[config.mk]
export PLATFORM = ihp-sg13g2
export DESIGN_NAME = ws2812_frame_tx_flat
export DESIGN_NICKNAME = d
export VERILOG_FILES = /design/src/rtl/ws2812_frame_tx_if.sv /design/src/rtl/ws2812_frame_tx.sv /design/src/flat_wrapper.sv
export SDC_FILE = /design/constraint.sdc
export NUM_CORES = 1
export LEC_CHECK = 0
export ABC_CLOCK_PERIOD_IN_PS = 3070
export BUFFER_PORTS_ARGS = -buffer_cell sg13g2_buf_2
export CAP_MARGIN = 20
export CORE_ASPECT_RATIO = 1.2
export CORE_MARGIN = 25
export CORE_UTILIZATION = 50
export DETAILED_ROUTE_END_ITERATION = 10
export GPL_ROUTABILITY_DRIVEN = 0
export PLACE_DENSITY = 0.76
export SYNTH_ARGS = -nofsm -noshare
export SYNTH_HDL_FRONTEND = slang
export SYNTH_SLANG_ARGS = --single-unit
[constraint.sdc]
create_clock -name clk -period 3.07 [get_ports clk]
set_clock_uncertainty 0.1 [all_clocks]
set_input_delay 0.307 -clock clk [delete_from_list [all_inputs] [get_ports clk]]
set_output_delay 0.307 -clock clk [all_outputs]
set_load 0.005 [all_outputs]
[src/rtl/ws2812_frame_tx_if.sv]
// Frame-RAM read port plus frame control/status for the WS2812 frame transmitter.
// master: the system side (start, RAM read data); slave: the transmitter.
interface ws2812_frame_tx_if #(
  parameter int ADDR = 8
);
  logic            start;
  logic [ADDR-1:0] pix_addr;
  logic [23:0]     pix_data;
  logic            busy;
  logic            done;
  logic            led_dout;

  modport master (
    output start,
    output pix_data,
    input  pix_addr,
    input  busy,
    input  done,
    input  led_dout
  );

  modport slave (
    input  start,
    input  pix_data,
    output pix_addr,
    output busy,
    output done,
    output led_dout
  );
endinterface

[src/rtl/ws2812_frame_tx.sv]
// Walks the pixel frame RAM and serialises each 24-bit word MSB first onto a WS2812 line, then latches.
// Optional build macro LED_AUTO_REFRESH_EN: after the first start, frames repeat back to back forever.
module ws2812_frame_tx #(
  parameter int NUM_LEDS = 256,
  parameter int ADDR     = 8,
  parameter int T0H_CYC  = 60,
  parameter int T1H_CYC  = 120,
  parameter int TBIT_CYC = 188,
  parameter int TRST_CYC = 7500
) (
  input  logic               clk,
  input  logic               rst_n,
  ws2812_frame_tx_if.slave   bus
);

  localparam int CNT_MAX = (TBIT_CYC > TRST_CYC) ? TBIT_CYC : TRST_CYC;
  localparam int CNT_W   = $clog2(CNT_MAX + 1);

  localparam logic [CNT_W-1:0] TBIT_LAST = CNT_W'(TBIT_CYC - 1);
  localparam logic [CNT_W-1:0] TRST_LAST = CNT_W'(TRST_CYC - 1);
  localparam logic [CNT_W-1:0] T0H       = CNT_W'(T0H_CYC);
  localparam logic [CNT_W-1:0] T1H       = CNT_W'(T1H_CYC);
  localparam logic [CNT_W-1:0] FETCH_LAST = CNT_W'(1);

  localparam logic [ADDR-1:0] LAST_PIX  = ADDR'(NUM_LEDS - 1);
  // A one-pixel frame never needs a second word, so the prefetch address stays at 0.
  localparam logic [ADDR-1:0] PREFETCH0 = (NUM_LEDS > 1) ? ADDR'(1) : '0;

  typedef enum logic [1:0] {
    ST_IDLE,
    ST_FETCH,
    ST_SEND,
    ST_LATCH
  } state_t;

  state_t           state_reg, state_next;
  logic [CNT_W-1:0] cyc_cnt_reg, cyc_cnt_next;
  logic [4:0]       bit_cnt_reg, bit_cnt_next;
  logic [ADDR-1:0]  pix_cnt_reg, pix_cnt_next;
  logic [ADDR-1:0]  pix_addr_reg, pix_addr_next;
  logic [23:0]      shift_reg, shift_next;
  logic             busy_reg, busy_next;
  logic             done_reg, done_next;
  logic             led_dout_reg, led_dout_next;

  always_ff @(posedge clk or negedge rst_n) begin
    if (!rst_n) begin
      state_reg    <= ST_IDLE;
      cyc_cnt_reg  <= '0;
      bit_cnt_reg  <= '0;
      pix_cnt_reg  <= '0;
      pix_addr_reg <= '0;
      shift_reg    <= '0;
      busy_reg     <= 1'b0;
      done_reg     <= 1'b0;
      led_dout_reg <= 1'b0;
    end else begin
      state_reg    <= state_next;
      cyc_cnt_reg  <= cyc_cnt_next;
      bit_cnt_reg  <= bit_cnt_next;
      pix_cnt_reg  <= pix_cnt_next;
      pix_addr_reg <= pix_addr_next;
      shift_reg    <= shift_next;
      busy_reg     <= busy_next;
      done_reg     <= done_next;
      led_dout_reg <= led_dout_next;
    end
  end

  always_comb begin
    state_next    = state_reg;
    cyc_cnt_next  = cyc_cnt_reg;
    bit_cnt_next  = bit_cnt_reg;
    pix_cnt_next  = pix_cnt_reg;
    pix_addr_next = pix_addr_reg;
    shift_next    = shift_reg;
    busy_next     = busy_reg;
    done_next     = 1'b0;
    led_dout_next = 1'b0;

    case (state_reg)
      ST_IDLE: begin
        if (bus.start) begin
          state_next    = ST_FETCH;
          busy_next     = 1'b1;
          cyc_cnt_next  = '0;
          pix_cnt_next  = '0;
          pix_addr_next = '0;
        end
      end

      // Two cycles: one for the RAM to register address 0, one to see its data.
      ST_FETCH: begin
        if (cyc_cnt_reg == FETCH_LAST) begin
          state_next    = ST_SEND;
          shift_next    = bus.pix_data;
          cyc_cnt_next  = '0;
          bit_cnt_next  = '0;
          pix_addr_next = PREFETCH0;
        end else begin
          cyc_cnt_next = cyc_cnt_reg + 1'b1;
        end
      end

      ST_SEND: begin
        if (cyc_cnt_reg == TBIT_LAST) begin
          cyc_cnt_next = '0;
          if (bit_cnt_reg == 5'd23) begin
            bit_cnt_next = '0;
            if (pix_cnt_reg != LAST_PIX) begin
              // Prefetched word has been stable for a whole pixel time; no gap between pixels.
              shift_next   = bus.pix_data;
              pix_cnt_next = pix_cnt_reg + 1'b1;
              if (pix_addr_reg != LAST_PIX) begin
                pix_addr_next = pix_addr_reg + 1'b1;
              end
            end else begin
              state_next = ST_LATCH;
            end
          end else begin
            shift_next   = {shift_reg[22:0], 1'b0};
            bit_cnt_next = bit_cnt_reg + 1'b1;
          end
        end else begin
          cyc_cnt_next = cyc_cnt_reg + 1'b1;
        end
      end

      ST_LATCH: begin
        if (cyc_cnt_reg == TRST_LAST) begin
          done_next     = 1'b1;
          cyc_cnt_next  = '0;
          pix_addr_next = '0;
`ifdef LED_AUTO_REFRESH_EN
          state_next    = ST_FETCH;
          pix_cnt_next  = '0;
`else
          state_next    = ST_IDLE;
          busy_next     = 1'b0;
`endif
        end else begin
          cyc_cnt_next = cyc_cnt_reg + 1'b1;
        end
      end

      default: begin
        state_next = ST_IDLE;
        busy_next  = 1'b0;
      end
    endcase

    // Output register tracks the upcoming state so the line is aligned with cyc_cnt.
    if (state_next == ST_SEND) begin
      led_dout_next = (cyc_cnt_next < (shift_next[23] ? T1H : T0H));
    end
  end

  assign bus.pix_addr = pix_addr_reg;
  assign bus.busy     = busy_reg;
  assign bus.done     = done_reg;
  assign bus.led_dout = led_dout_reg;

endmodule

[src/flat_wrapper.sv]
// flat-port wrapper written by rule: the top's interface ports become plain ports
module ws2812_frame_tx_flat 
#(
  parameter int NUM_LEDS = 256,
  parameter int ADDR     = 8,
  parameter int T0H_CYC  = 60,
  parameter int T1H_CYC  = 120,
  parameter int TBIT_CYC = 188,
  parameter int TRST_CYC = 7500
)
  (clk, rst_n, bus_start, bus_pix_data, bus_pix_addr, bus_busy, bus_done, bus_led_dout);
  ws2812_frame_tx_if #(.ADDR(ADDR)) bus_i ();
  input  logic clk;
  input  logic rst_n;
  input wire logic [$bits(bus_i.start)-1:0] bus_start;
  input wire logic [$bits(bus_i.pix_data)-1:0] bus_pix_data;
  output wire logic [$bits(bus_i.pix_addr)-1:0] bus_pix_addr;
  output wire logic [$bits(bus_i.busy)-1:0] bus_busy;
  output wire logic [$bits(bus_i.done)-1:0] bus_done;
  output wire logic [$bits(bus_i.led_dout)-1:0] bus_led_dout;
  assign bus_i.start = bus_start;
  assign bus_i.pix_data = bus_pix_data;
  assign bus_pix_addr = bus_i.pix_addr;
  assign bus_busy = bus_i.busy;
  assign bus_done = bus_i.done;
  assign bus_led_dout = bus_i.led_dout;
  ws2812_frame_tx #(.NUM_LEDS(NUM_LEDS), .ADDR(ADDR), .T0H_CYC(T0H_CYC), .T1H_CYC(T1H_CYC), .TBIT_CYC(TBIT_CYC), .TRST_CYC(TRST_CYC)) u_core (.clk(clk), .rst_n(rst_n), .bus(bus_i));
endmodule
== Yosys cells after proc, flatten, opt, wreduce, memory -nomap -nowiden ==
Index checks and enable logic that the tools add are counted.
Storage, ports and cells
  register bits: 63
Cells by class
  add/subtract/negate cells: 4
  $lt $le $gt $ge: 1
  equality and inequality tests: 18
  mux-type cells: 40
  reduce and logical (&&, ||, !) cells: 9
Operators with widths (number)
  $mux 24: 4
  $mux 8: 10
  $mux 13: 4
  $pmux 13 s4: 1
  $pmux 24 s2: 1
  $pmux 8 s4: 1
  $add 8x1->8 const B: 2
  $ne 8x8->1 const B: 2
  $pmux 8 s2: 1
  $mux 5: 3
  $add 13x1->13 const B: 1
  $eq 13x1->1 const B: 1
  $eq 13x13->1 const B: 1
  $eq 13x8->1 const B: 1
  $lt 13x13->1: 1
  $mux 2: 6
  $ne 2x1->1 const B: 6
  $pmux 5 s2: 1
  $pmux 2 s4: 1
  $mux 7: 1
  $reduce_and 7->1: 1
  $eq 2x2->1 const B: 3
  $reduce_and 3->1: 2
  $reduce_bool 2->1: 3
  other kinds (10): 14

== Longest topological paths before layout ==
Gate-level depths: netlist (run 1).
  depth in word-level cells: 8
  depth in mapped cells: 10
  depth with buffers taken out: 7

== Least setup slack after synthesis (run 1) ==
OpenSTA, ideal clock, no wires.
  path kind: reg-to-reg
  start point: reg u_core.cyc_cnt_reg[8]
  end point: reg u_core.pix_addr_reg[3] (netlist: u_core.bus.pix_addr[3])
  arrival: 1385 ps
  path slack: 1468 ps
  cell stages (with the launch flop): 10
  clock period less this slack: 1602 ps
  cell sequence: dfrbpq_1 > buf_8 > nor4_2 > nand2_2 > or3_1 > a221oi_1 > buf_2 > nand4_1 > xnor2_1 > and2_1
Between the ends
  word-level cells in the longest chain between the ends: 3
Ends and longest elaborated chain
  start: declaration: line ws2812_frame_tx.sv:37  | logic [CNT_W-1:0] cyc_cnt_reg, cyc_cnt_next;
  start signal: assignment: line ws2812_frame_tx.sv:59  | cyc_cnt_reg <= cyc_cnt_next;
  $eq 13x13->1 (tied with other cells): line ws2812_frame_tx.sv:130  | if (cyc_cnt_reg == TRST_LAST) begin
  $ne 2x1->1 (no line)
  $reduce_and 7->1 (no line) (*)
  end signal: assignment: line ws2812_frame_tx.sv:62  | pix_addr_reg <= pix_addr_next;
  end: declaration: line ws2812_frame_tx.sv:40  | logic [ADDR-1:0] pix_addr_reg, pix_addr_next;
Mark *: on every way between the ends. The rest lies on a longest branch, timed or not.
A chain may end at the register's enable or synchronous reset.

== Worst setup path after layout (run 1) ==
  start point: reg u_core.cyc_cnt_reg[0]
  end point: reg u_core.shift_reg[6]
Between the ends
  word-level cells in the longest chain between the ends: 3
Ends and longest elaborated chain
  $eq 13x1->1 / $eq 13x8->1 (equally long branches): line ws2812_frame_tx.sv:94, ws2812_frame_tx.sv:106
  $ne 2x1->1 (no line)
  $reduce_and 4->1 (no line) (*)
  end signal: assignment: line ws2812_frame_tx.sv:63  | shift_reg <= shift_next;
  end: declaration: line ws2812_frame_tx.sv:41  | logic [23:0] shift_reg, shift_next;
Marks and branches as above.

==> results of run 1 <==
[per-layer routing]
| layer | vias up | track usage (%) | part of all wire (%) |
|---|---|---|---|
| Metal1 | 1579 | - | - |
| Metal4 | 3 | 0.178 | 4.2 |
| Metal5 | - | 0 | 0.14 |
| Metal2 | 1337 | 18.1 | 57 |
| Metal3 | 62 | 8.58 | 38 |
[per-stage QoR]
step	util [%]	cells	instance area, um2	power (W)
2_1_floorplan	-	391	6170	0.00190
3_3_place_gp	55.3	441	6530	0.00203
3_5_place_dp	55.3	441	6530	0.00205
4_1_cts	58.7	459	6930	0.00267
5_1_grt	58.7	459	6930	0.00279
6_report	58.7	459	6930	0.00266
[final timing paths]
kind                                                   start                                end  slack [ns]  depth (start not counted)
setup / recovery           u_core.cyc_cnt_reg[0]$_DFFE_PN0P_    u_core.shift_reg[6]$_DFFE_PN0P_        0.89                          9
hold / removal                               bus_pix_data[0]    u_core.shift_reg[0]$_DFFE_PN0P_        0.07                          3
setup reg to reg           u_core.cyc_cnt_reg[0]$_DFFE_PN0P_    u_core.shift_reg[6]$_DFFE_PN0P_        0.89                          9
hold reg to reg              u_core.shift_reg[0]$_DFFE_PN0P_    u_core.shift_reg[1]$_DFFE_PN0P_        0.18                          2
max in group asynchronous                              rst_n  u_core.bit_cnt_reg[3]$_DFFE_PN0P_        1.96                          4
min in group asynchronous                              rst_n   u_core.shift_reg[16]$_DFFE_PN0P_        0.13                          1
[final cells by class]
class,instances,area [um2]
multi-input combinational,299,2840
sequential,63,3090
fill,651,4880
inverter,16,87.1
clock inverter,1,5.44
timing repair buffer,63,524
clock buffer,17,392
[cell usage after synthesis (2+ instances only)]
cell type   n  area (um2)
buf_8       3        70.8
nor2_2      2        21.8
o21ai_1    50         454
nand3_1    18         163
and2_1     14         127
nand4_1    12         131
buf_1       5        36.3
nor2b_1     3        27.2
xnor2_1     3        43.5
or2_1       6        54.4
a22oi_1    29         315
nor4_1      4        43.5
nand2_1    67         486
inv_1      16        87.1
a21o_1      6        76.2
or3_1       4        50.8
a21oi_1    15         136
nand2b_1    8        72.6
mux2_1      4        72.6
nand3b_1    2        25.4
dfrbpq_1   63        3090
and4_1      7         102
buf_2       4        36.3
nor3_1     10        90.7
nor2_1     22         160
and3_1      3        38.1
a221oi_1    2        29.0
[power by group]
group / internal [W] / total [W] / switching, W
Sequential: 0.00143 / 0.00154 / 0.000112
Clock: 0.000392 / 0.000613 / 0.000220
Combinational: 0.000207 / 0.000500 / 0.000292
[placed cells by master (no fill, tap or decap), drive strengths merged]
master,count
a21oi,16
and2,14
nand2b,8
and3,3
a21o,6
nor2,24
xor2,1
nand3,18
and4,7
nand4,12
nand3b,2
dfrbpq,63
or3,4
or2,7
nor2b,4
a22oi,29
nor3,11
inv,17
nor4,5
o21ai,50
buf,80
a221oi,2
nand2,68
mux2,4
xnor2,3
or4,1
[critical path, delay by kind of cell (launching register included)]
family	cells	cell delay (ns)
compound gates	2	0.30
buf+inv	2	0.33
flops	1	0.24
simple gates	5	1.08
[cell families after synthesis]
logic type             count (synthesis)
AND/OR/NAND/NOR                      188
AO/OA/AOI/OAI                        103
flip-flops                            63
buffers and inverters                 29
XOR/XNOR                               4
multiplexers                           4
==> metrics, run 1 <==
status=complete, but fails checks; violated checks=fanout limit; Metal4 Wirelength=501 um; largest family of logic cells by synthesized area=simple AND/OR/NAND/NOR gates; H-tree Lvls=4; syn nets=418; critical-path cell list=and2_1 > nand4_1 > nor3_1 > nor2_2 > a21o_1 > buf_1 > buf_1 > a22oi_1 > nand2_1; Metal2 wire length=6760 um; largest net degree at the start of global routing=17; Hold WS=0.0677 ns; Gate Count Post-Synth=391; Synth warnings=1; Setup Buffers After CTS=0; drt wl/cell=25.7 um; vias per inst=6.49; Ant. Diodes=0; period utilization=71.0%; port bufs=37; post-synthesis mux area share=1.18%; drt pass-1 iters=4; DRT antenna net count=0; Critical Path End Type=flop; worst setup margin=0.890 ns; fmax=459 MHz; max-fanout violation count=1; Worst path slowest cell=nor3_1; Tap Cells=0; CP Launch Type=flop; Reg clk slew, reported paths=0.03 ns; Worst-Margin Slew=0.409 ns; CTS Buf Count=17; starting density of the core=52.2%; Overflow after GRT=0; Ports=38; max reg flops=24; Final Max Slew Viols=0; Syn-to-layout area delta=12.4%; Max stage delay on crit path=0.37 ns; Core ar.=11800 um2; # clock sinks=63; DR vias=2981; deepest clock path buffer count=2; Die Y=172 um; first-pass GRT wire length=19300 um; Worst VDD drop=3.81 mV; full die area=26000 um2; #FFs+latches synth=63; vias in the first global route=3039; slew margin rel.=83.7%; Die Wd=151 um; most used cell, CP=buf_1; WL final=11800 um; initial antenna violation count=0; GRT Util Overall=6.39%; Iteration-0 DRC Markers=213; Yosys cell types=36; crit path max fanout=8; Post-Syn Area=6170 um2; CTS Root Cell=buf_4; Post-CTS Resized=0; CTS tree=built; Top FF cell, synth=dfrbpq_1; TNS Setup=0 ns; max-cap viol count=0; sequential area share after synthesis=50.1%; dpl hpwl=9000 um; RSZ-0062 raised after global routing=no; Req. time, crit path=3.18 ns; DRC=0; # hold bufs at CTS=0; Post-layout nets=487; Static Leak=338 nW; Hold Path Class=input pin to flop; row cnt=31; post-synthesis compound-gate area fraction=16.6%; final hold vios=0; share of cells above drive strength 1=13.5%; synthesized area per cell=15.8 um2; WP data arrival=2.29 ns; Clk Latency, worst-skew pair=0.33 ns; post-synthesis xor/xnor area fraction=0.942%; Power Dens Cells=383 nW/um2; simple-gate share of the synthesized area=27.2%; pre-CTS setup slack=0.889 ns; Metal3 wire length=4520 um; Tmin final=2.18 ns; Crit Path Class=flop to flop; final setup fails=0
(Power assumes the default switching activity.)
==> run 2: changes to the inputs <==
Settings changed: ABC_CLOCK_PERIOD_IN_PS 3070 to 2000, PLACE_DENSITY 0.76 to 0.79.
Clock period 3.07 ns to 2 ns, I/O delays scaled along.
==> metrics, run 2 (synthesized netlist as in run 1, its figures left out) <==
Die Y=172 um; Die Wd=151 um; Ant. Diodes=0; max-fanout violation count=1; Critical R2R Capture=u_core.shift_reg[4]$_DFFE_PN0P_; Setup Buffers After CTS=0; largest net degree at the start of global routing=17; first-pass GRT wire length=20800 um; CTS Root Cell=buf_4; Ports=38; WP data arrival=1.97 ns; Iteration-0 DRC Markers=249; min-delay src=bus_start; slew margin rel.=85.0%; Total Power=0.00416 W; initial antenna violation count=0; Metal4 Wirelength=983 um; Critical Path End Type=flop; Metal2 wire length=7240 um; fmax=539 MHz; Worst-Margin Slew=0.376 ns; Tmin final=1.86 ns; drt pass-1 iters=5; period utilization=92.8%; violated checks=fanout limit; Reg clk slew, reported paths=0.03 ns; DRT antenna net count=0; Hold WS=0.0319 ns; CTS Buf Count=17; most used cell, CP=buf_1; RSZ-0062 raised after global routing=no; Overflow after GRT=0; critical-path cell list=and2_1 > nand4_1 > nor3_1 > nor2_2 > buf_1 > a21oi_2 > buf_1 > a22oi_1 > nand2_1; fillcell total=591; Final Max Slew Viols=0; share of cells above drive strength 1=12.9%; vias in the first global route=3228; Syn-to-layout area delta=20.5%; Worst path slowest cell=nand4_1; most frequent cells in the layout=nand2_1 (67), dfrbpq_1 (63), o21ai_1 (50), buf_2 (38), buf_1 (38); GRT Util Overall=7.06%; WL final=12900 um; Crit Path Class=flop to flop; Post-layout nets=524; Power Dens Cells=559 nW/um2; starting density of the core=52.2%; area of the multi-input gates=2850 um2; DRC=0; max-cap viol count=0; most common cell after layout, fill and taps aside=nand2_1; max reg flops=24; FF-to-FF setup slack=0.14 ns; Max stage delay on crit path=0.29 ns; CP bufs+invs=2; final hold vios=0; worst hold endpoint=u_core.bus.busy$_DFFE_PN0P_; crit path max fanout=7; Clk Latency, worst-skew pair=0.33 ns; Req. time, crit path=2.11 ns; hold depth=3; origin of the critical flop-to-flop path=u_core.cyc_cnt_reg[0]$_DFFE_PN0P_; full die area=26000 um2; dpl hpwl=9350 um; Tap Cells=0; CP Launch Type=flop; deepest clock path buffer count=2; drt wl/cell=26.1 um; Core ar.=11800 um2; status=complete, but fails checks; Metal3 wire length=4720 um; vias per inst=6.74; port bufs=37; Static Leak=321 nW; final setup fails=0; CTS tree=built; H-tree Lvls=4; Top delay family on crit path=simple AND/OR/NAND/NOR gates; row cnt=31; DR vias=3344; Hold Path Class=input pin to flop; Worst VDD drop=4.77 mV; FF/Latch Area=3090 um2; TNS Setup=0 ns; # clock sinks=63; R2R depth=9
-- run 2: changes by cell type in the layout (fill, tap and decap cells not counted), sizes merged --
cell and delta:
buf +13, dlygate4sd3 +24
-- run 2: worst max path at each step --
stage,start,to,slack [ns],cells after the start
detailed placement,u_core.cyc_cnt_reg[10]$_DFF_PN0_,u_core.bus.pix_addr[5]$_DFFE_PN0P_,0.19,8
CTS,u_core.cyc_cnt_reg[10]$_DFF_PN0_,u_core.bus.pix_addr[5]$_DFFE_PN0P_,0.17,8
global route,u_core.cyc_cnt_reg[0]$_DFFE_PN0P_,u_core.pix_cnt_reg[2]$_DFFE_PN0P_,0.004,7
finish,u_core.cyc_cnt_reg[0]$_DFFE_PN0P_,u_core.shift_reg[4]$_DFFE_PN0P_,0.14,9
global placement,u_core.cyc_cnt_reg[10]$_DFF_PN0_,u_core.bus.pix_addr[5]$_DFFE_PN0P_,0.27,8
floorplan,u_core.cyc_cnt_reg[8]$_DFF_PN0_,u_core.bus.pix_addr[3]$_DFFE_PN0P_,0.40,9
-- run 2: final cells by class --
| type | count | area share (%) |
|---|---|---|
| Sequential cell | 63 | 41.5 |
| Multi-Input combinational cell | 299 | 38.3 |
| Timing Repair Buffer | 100 | 13.6 |
| Clock buffer | 17 | 5.27 |
| Inverter | 16 | 1.17 |
| Clock inverter | 1 | 0.0733 |
-- run 2: power breakdown --
part	internal (W)	switching (W)	total (W)
Combinational	0.000353	0.000480	0.000833
Clock	0.000603	0.000337	0.000940
Sequential	0.00220	0.000184	0.00238
Total	0.00315	0.00100	0.00416
-- run 2: per-stage QoR --
step | util [%] | instance area, um2 | worst slack [ns] | instances
3_5_place_dp | 56.1 | 6630 | 0.193 | 454
6_report | 62.9 | 7430 | 0.144 | 496
3_3_place_gp | 56.1 | 6630 | 0.270 | 454
2_1_floorplan | - | 6170 | 0.398 | 391
5_1_grt | 62.9 | 7430 | 0.00352 | 496
4_1_cts | 62.8 | 7420 | 0.172 | 496
-- run 2: worst min-delay path, stage by stage --
cell	delay, ns
buf_2	0.07
nand2_1	0.10
o21ai_1	0.06
-- run 2: repair_timing --
action,in CTS,in global routing
hold buffers,24,0
hold endpoints to repair,26,0
setup endpoints to repair,0,3
gates resized for setup,0,2
-- run 2: routing by layer --
metal   global-route usage, %  share of wire [%]
Metal2                   20.0                 56
Metal3                   9.16                 36
Metal4                  0.694                7.6
Metal5                      0                  0
==> run 3: changes to the inputs <==
Settings changed: SETUP_SLACK_MARGIN from default to 0.3, SKIP_LAST_GASP from default to 1.
==> metrics, run 3 (synthesized netlist as in run 1, its figures left out) <==
status=complete, but fails checks; violated checks=fanout limit; Worst VDD drop=8.51 mV; final hold vios=0; CP bufs+invs=17; fmax=589 MHz; critical-path cell list=buf_1 > buf_1 > buf_1 > buf_1 > buf_1 > buf_1 > buf_1 > buf_1 > buf_1 > buf_1 > buf_1 > buf_1 > buf_1 > buf_1 > buf_1 > buf_1 > buf_1 > a21o_1; Overflow after GRT=0; max reg flops=24; slew margin rel.=87.9%; full die area=26000 um2; Worst path slowest cell=dfrbpq_2; Core Util, Final=67.1%; Req. time, crit path=2.12 ns; Final Max Slew Viols=0; Sw Ratio=24.6%; share of cells above drive strength 1=17.9%; TNS Setup=0 ns; Hold WS=0.0316 ns; CP Launch Type=flop; starting density of the core=52.2%; Ports=38; Tap Cells=0; clock network fraction of design power=21.9%; most common cell after layout, fill and taps aside=buf_1; max-fanout violation count=1; max-cap viol count=0; period utilization=84.9%; Max stage delay on crit path=0.22 ns; Ant. Diodes=0; Power Dens Cells=542 nW/um2; RSZ-0062 raised after global routing=yes; Die Wd=151 um; Hold Path Class=input pin to flop; fillcell total=540; Top delay family on crit path=buffers and inverters; internal power=0.00324 W; drt pass-1 iters=5; Static Leak=301 nW; WP data arrival=1.82 ns; Clk Latency, worst-skew pair=0.33 ns; first-pass GRT wire length=21200 um; most frequent cells in the layout=buf_1 (71), nand2_1 (67), dfrbpq_1 (57), o21ai_1 (50), buf_2 (44); Post-layout nets=571; Iteration-0 DRC Markers=323; logic gate share of total power=22.5%; GRT Util Overall=7.16%; Switching Power=0.00106 W; largest net degree at the start of global routing=17; Die Y=172 um; dpl hpwl=9350 um; Reg clk slew, reported paths=0.03 ns; vias in the first global route=3287; Worst-Margin Slew=0.303 ns; crit path max fanout=7; DRC=0; Core ar.=11800 um2; CTS Root Cell=buf_4; # clock sinks=63; Flop pwr share=55.6%; row cnt=31; H-tree Lvls=4; Syn-to-layout area delta=28.4%; most used cell, CP=buf_1; drt wl/cell=25.9 um; Crit Path Class=flop to flop; final setup fails=0; deepest clock path buffer count=2; WL final=14000 um; Critical Path End Type=flop; CTS Buf Count=17; Tmin final=1.70 ns; initial antenna violation count=0; DRT antenna net count=0; vias per inst=6.69; DR vias=3634; CTS tree=built; port bufs=37
-- run 3: changes by cell type in the layout (fill, tap and decap cells not counted), moves of 5 or more --
| cell | change |
|---|---|
| dfrbpq_1 | -6 |
| buf_2 | +6 |
| buf_4 | +7 |
| dfrbpq_2 | +6 |
| buf_1 | +33 |
| nor2_1 | -5 |
| nor2_2 | +5 |
-- run 3: final timing paths --
check                                                     endpoint  slack, ns  depth (start not counted)                             start
max in group asynchronous       u_core.bus.pix_addr[7]$_DFFE_PN0P_       0.90                          4                             rst_n
worst max register to register    u_core.cyc_cnt_reg[10]$_DFF_PN0_       0.30                         18  u_core.cyc_cnt_reg[10]$_DFF_PN0_
worst min-delay path                   u_core.bus.busy$_DFFE_PN0P_       0.03                          3                         bus_start
worst min register to register    u_core.shift_reg[18]$_DFFE_PN0P_       0.18                          2  u_core.shift_reg[17]$_DFFE_PN0P_
worst max-delay path              u_core.cyc_cnt_reg[10]$_DFF_PN0_       0.30                         18  u_core.cyc_cnt_reg[10]$_DFF_PN0_
min in group asynchronous            u_core.state_reg[1]$_DFF_PN0_       0.35                          2                             rst_n
-- run 3: layout make-up --
class | instances | area, um2 | share of cell area, %
Timing Repair Buffer | 147 | 1430 | 18.1
Clock inverter | 1 | 5.44 | 0.0687
Clock buffer | 17 | 392 | 4.95
Multi-Input combinational cell | 299 | 2910 | 36.7
Inverter | 16 | 87.1 | 1.10
Sequential cell | 63 | 3100 | 39.1
-- run 3: tightest hold or removal path: stages --
cell and delay [ns]:
buf_2 0.07, nand2_1 0.10, o21ai_1 0.06
-- run 3: routing by layer --
metal | vias to the layer above | wire length (um) | GRT usage [%]
Metal1 | 1753 | - | -
Metal2 | 1667 | 7610 | 20.3
Metal3 | 208 | 4990 | 9.21
Metal4 | 6 | 1400 | 0.747
Metal5 | - | 43 | 0
-- run 3: through the flow --
stage / area (um2) / power (W) / std cells / setup WS, ns
floorplan: 6170 / 0.00292 / 391 / 0.398
global placement: 6630 / 0.00312 / 454 / 0.270
detailed placement: 6630 / 0.00316 / 454 / 0.193
CTS: 7520 / 0.00417 / 503 / 0.278
global route: 7920 / 0.00449 / 543 / 0.140
finish: 7920 / 0.00429 / 543 / 0.302
-- run 3: power groups by stage --
stage               clock, W  combinational [W]  sequential, W
CTS                 0.000951           0.000849        0.00237
global placement           0           0.000741        0.00237
finish              0.000942           0.000964        0.00239
global route         0.00102            0.00106        0.00242
detailed placement         0           0.000771        0.00238
floorplan                  0           0.000591        0.00233
-- run 3: timing repair --
item	in CTS	in global routing
gates cloned	0	0
endpoints found under the hold margin	26	0
setup endpoints to repair	32	37
hold buffers	24	0
resized for setup	7	29
pin swaps	5	13
setup buffers	7	40
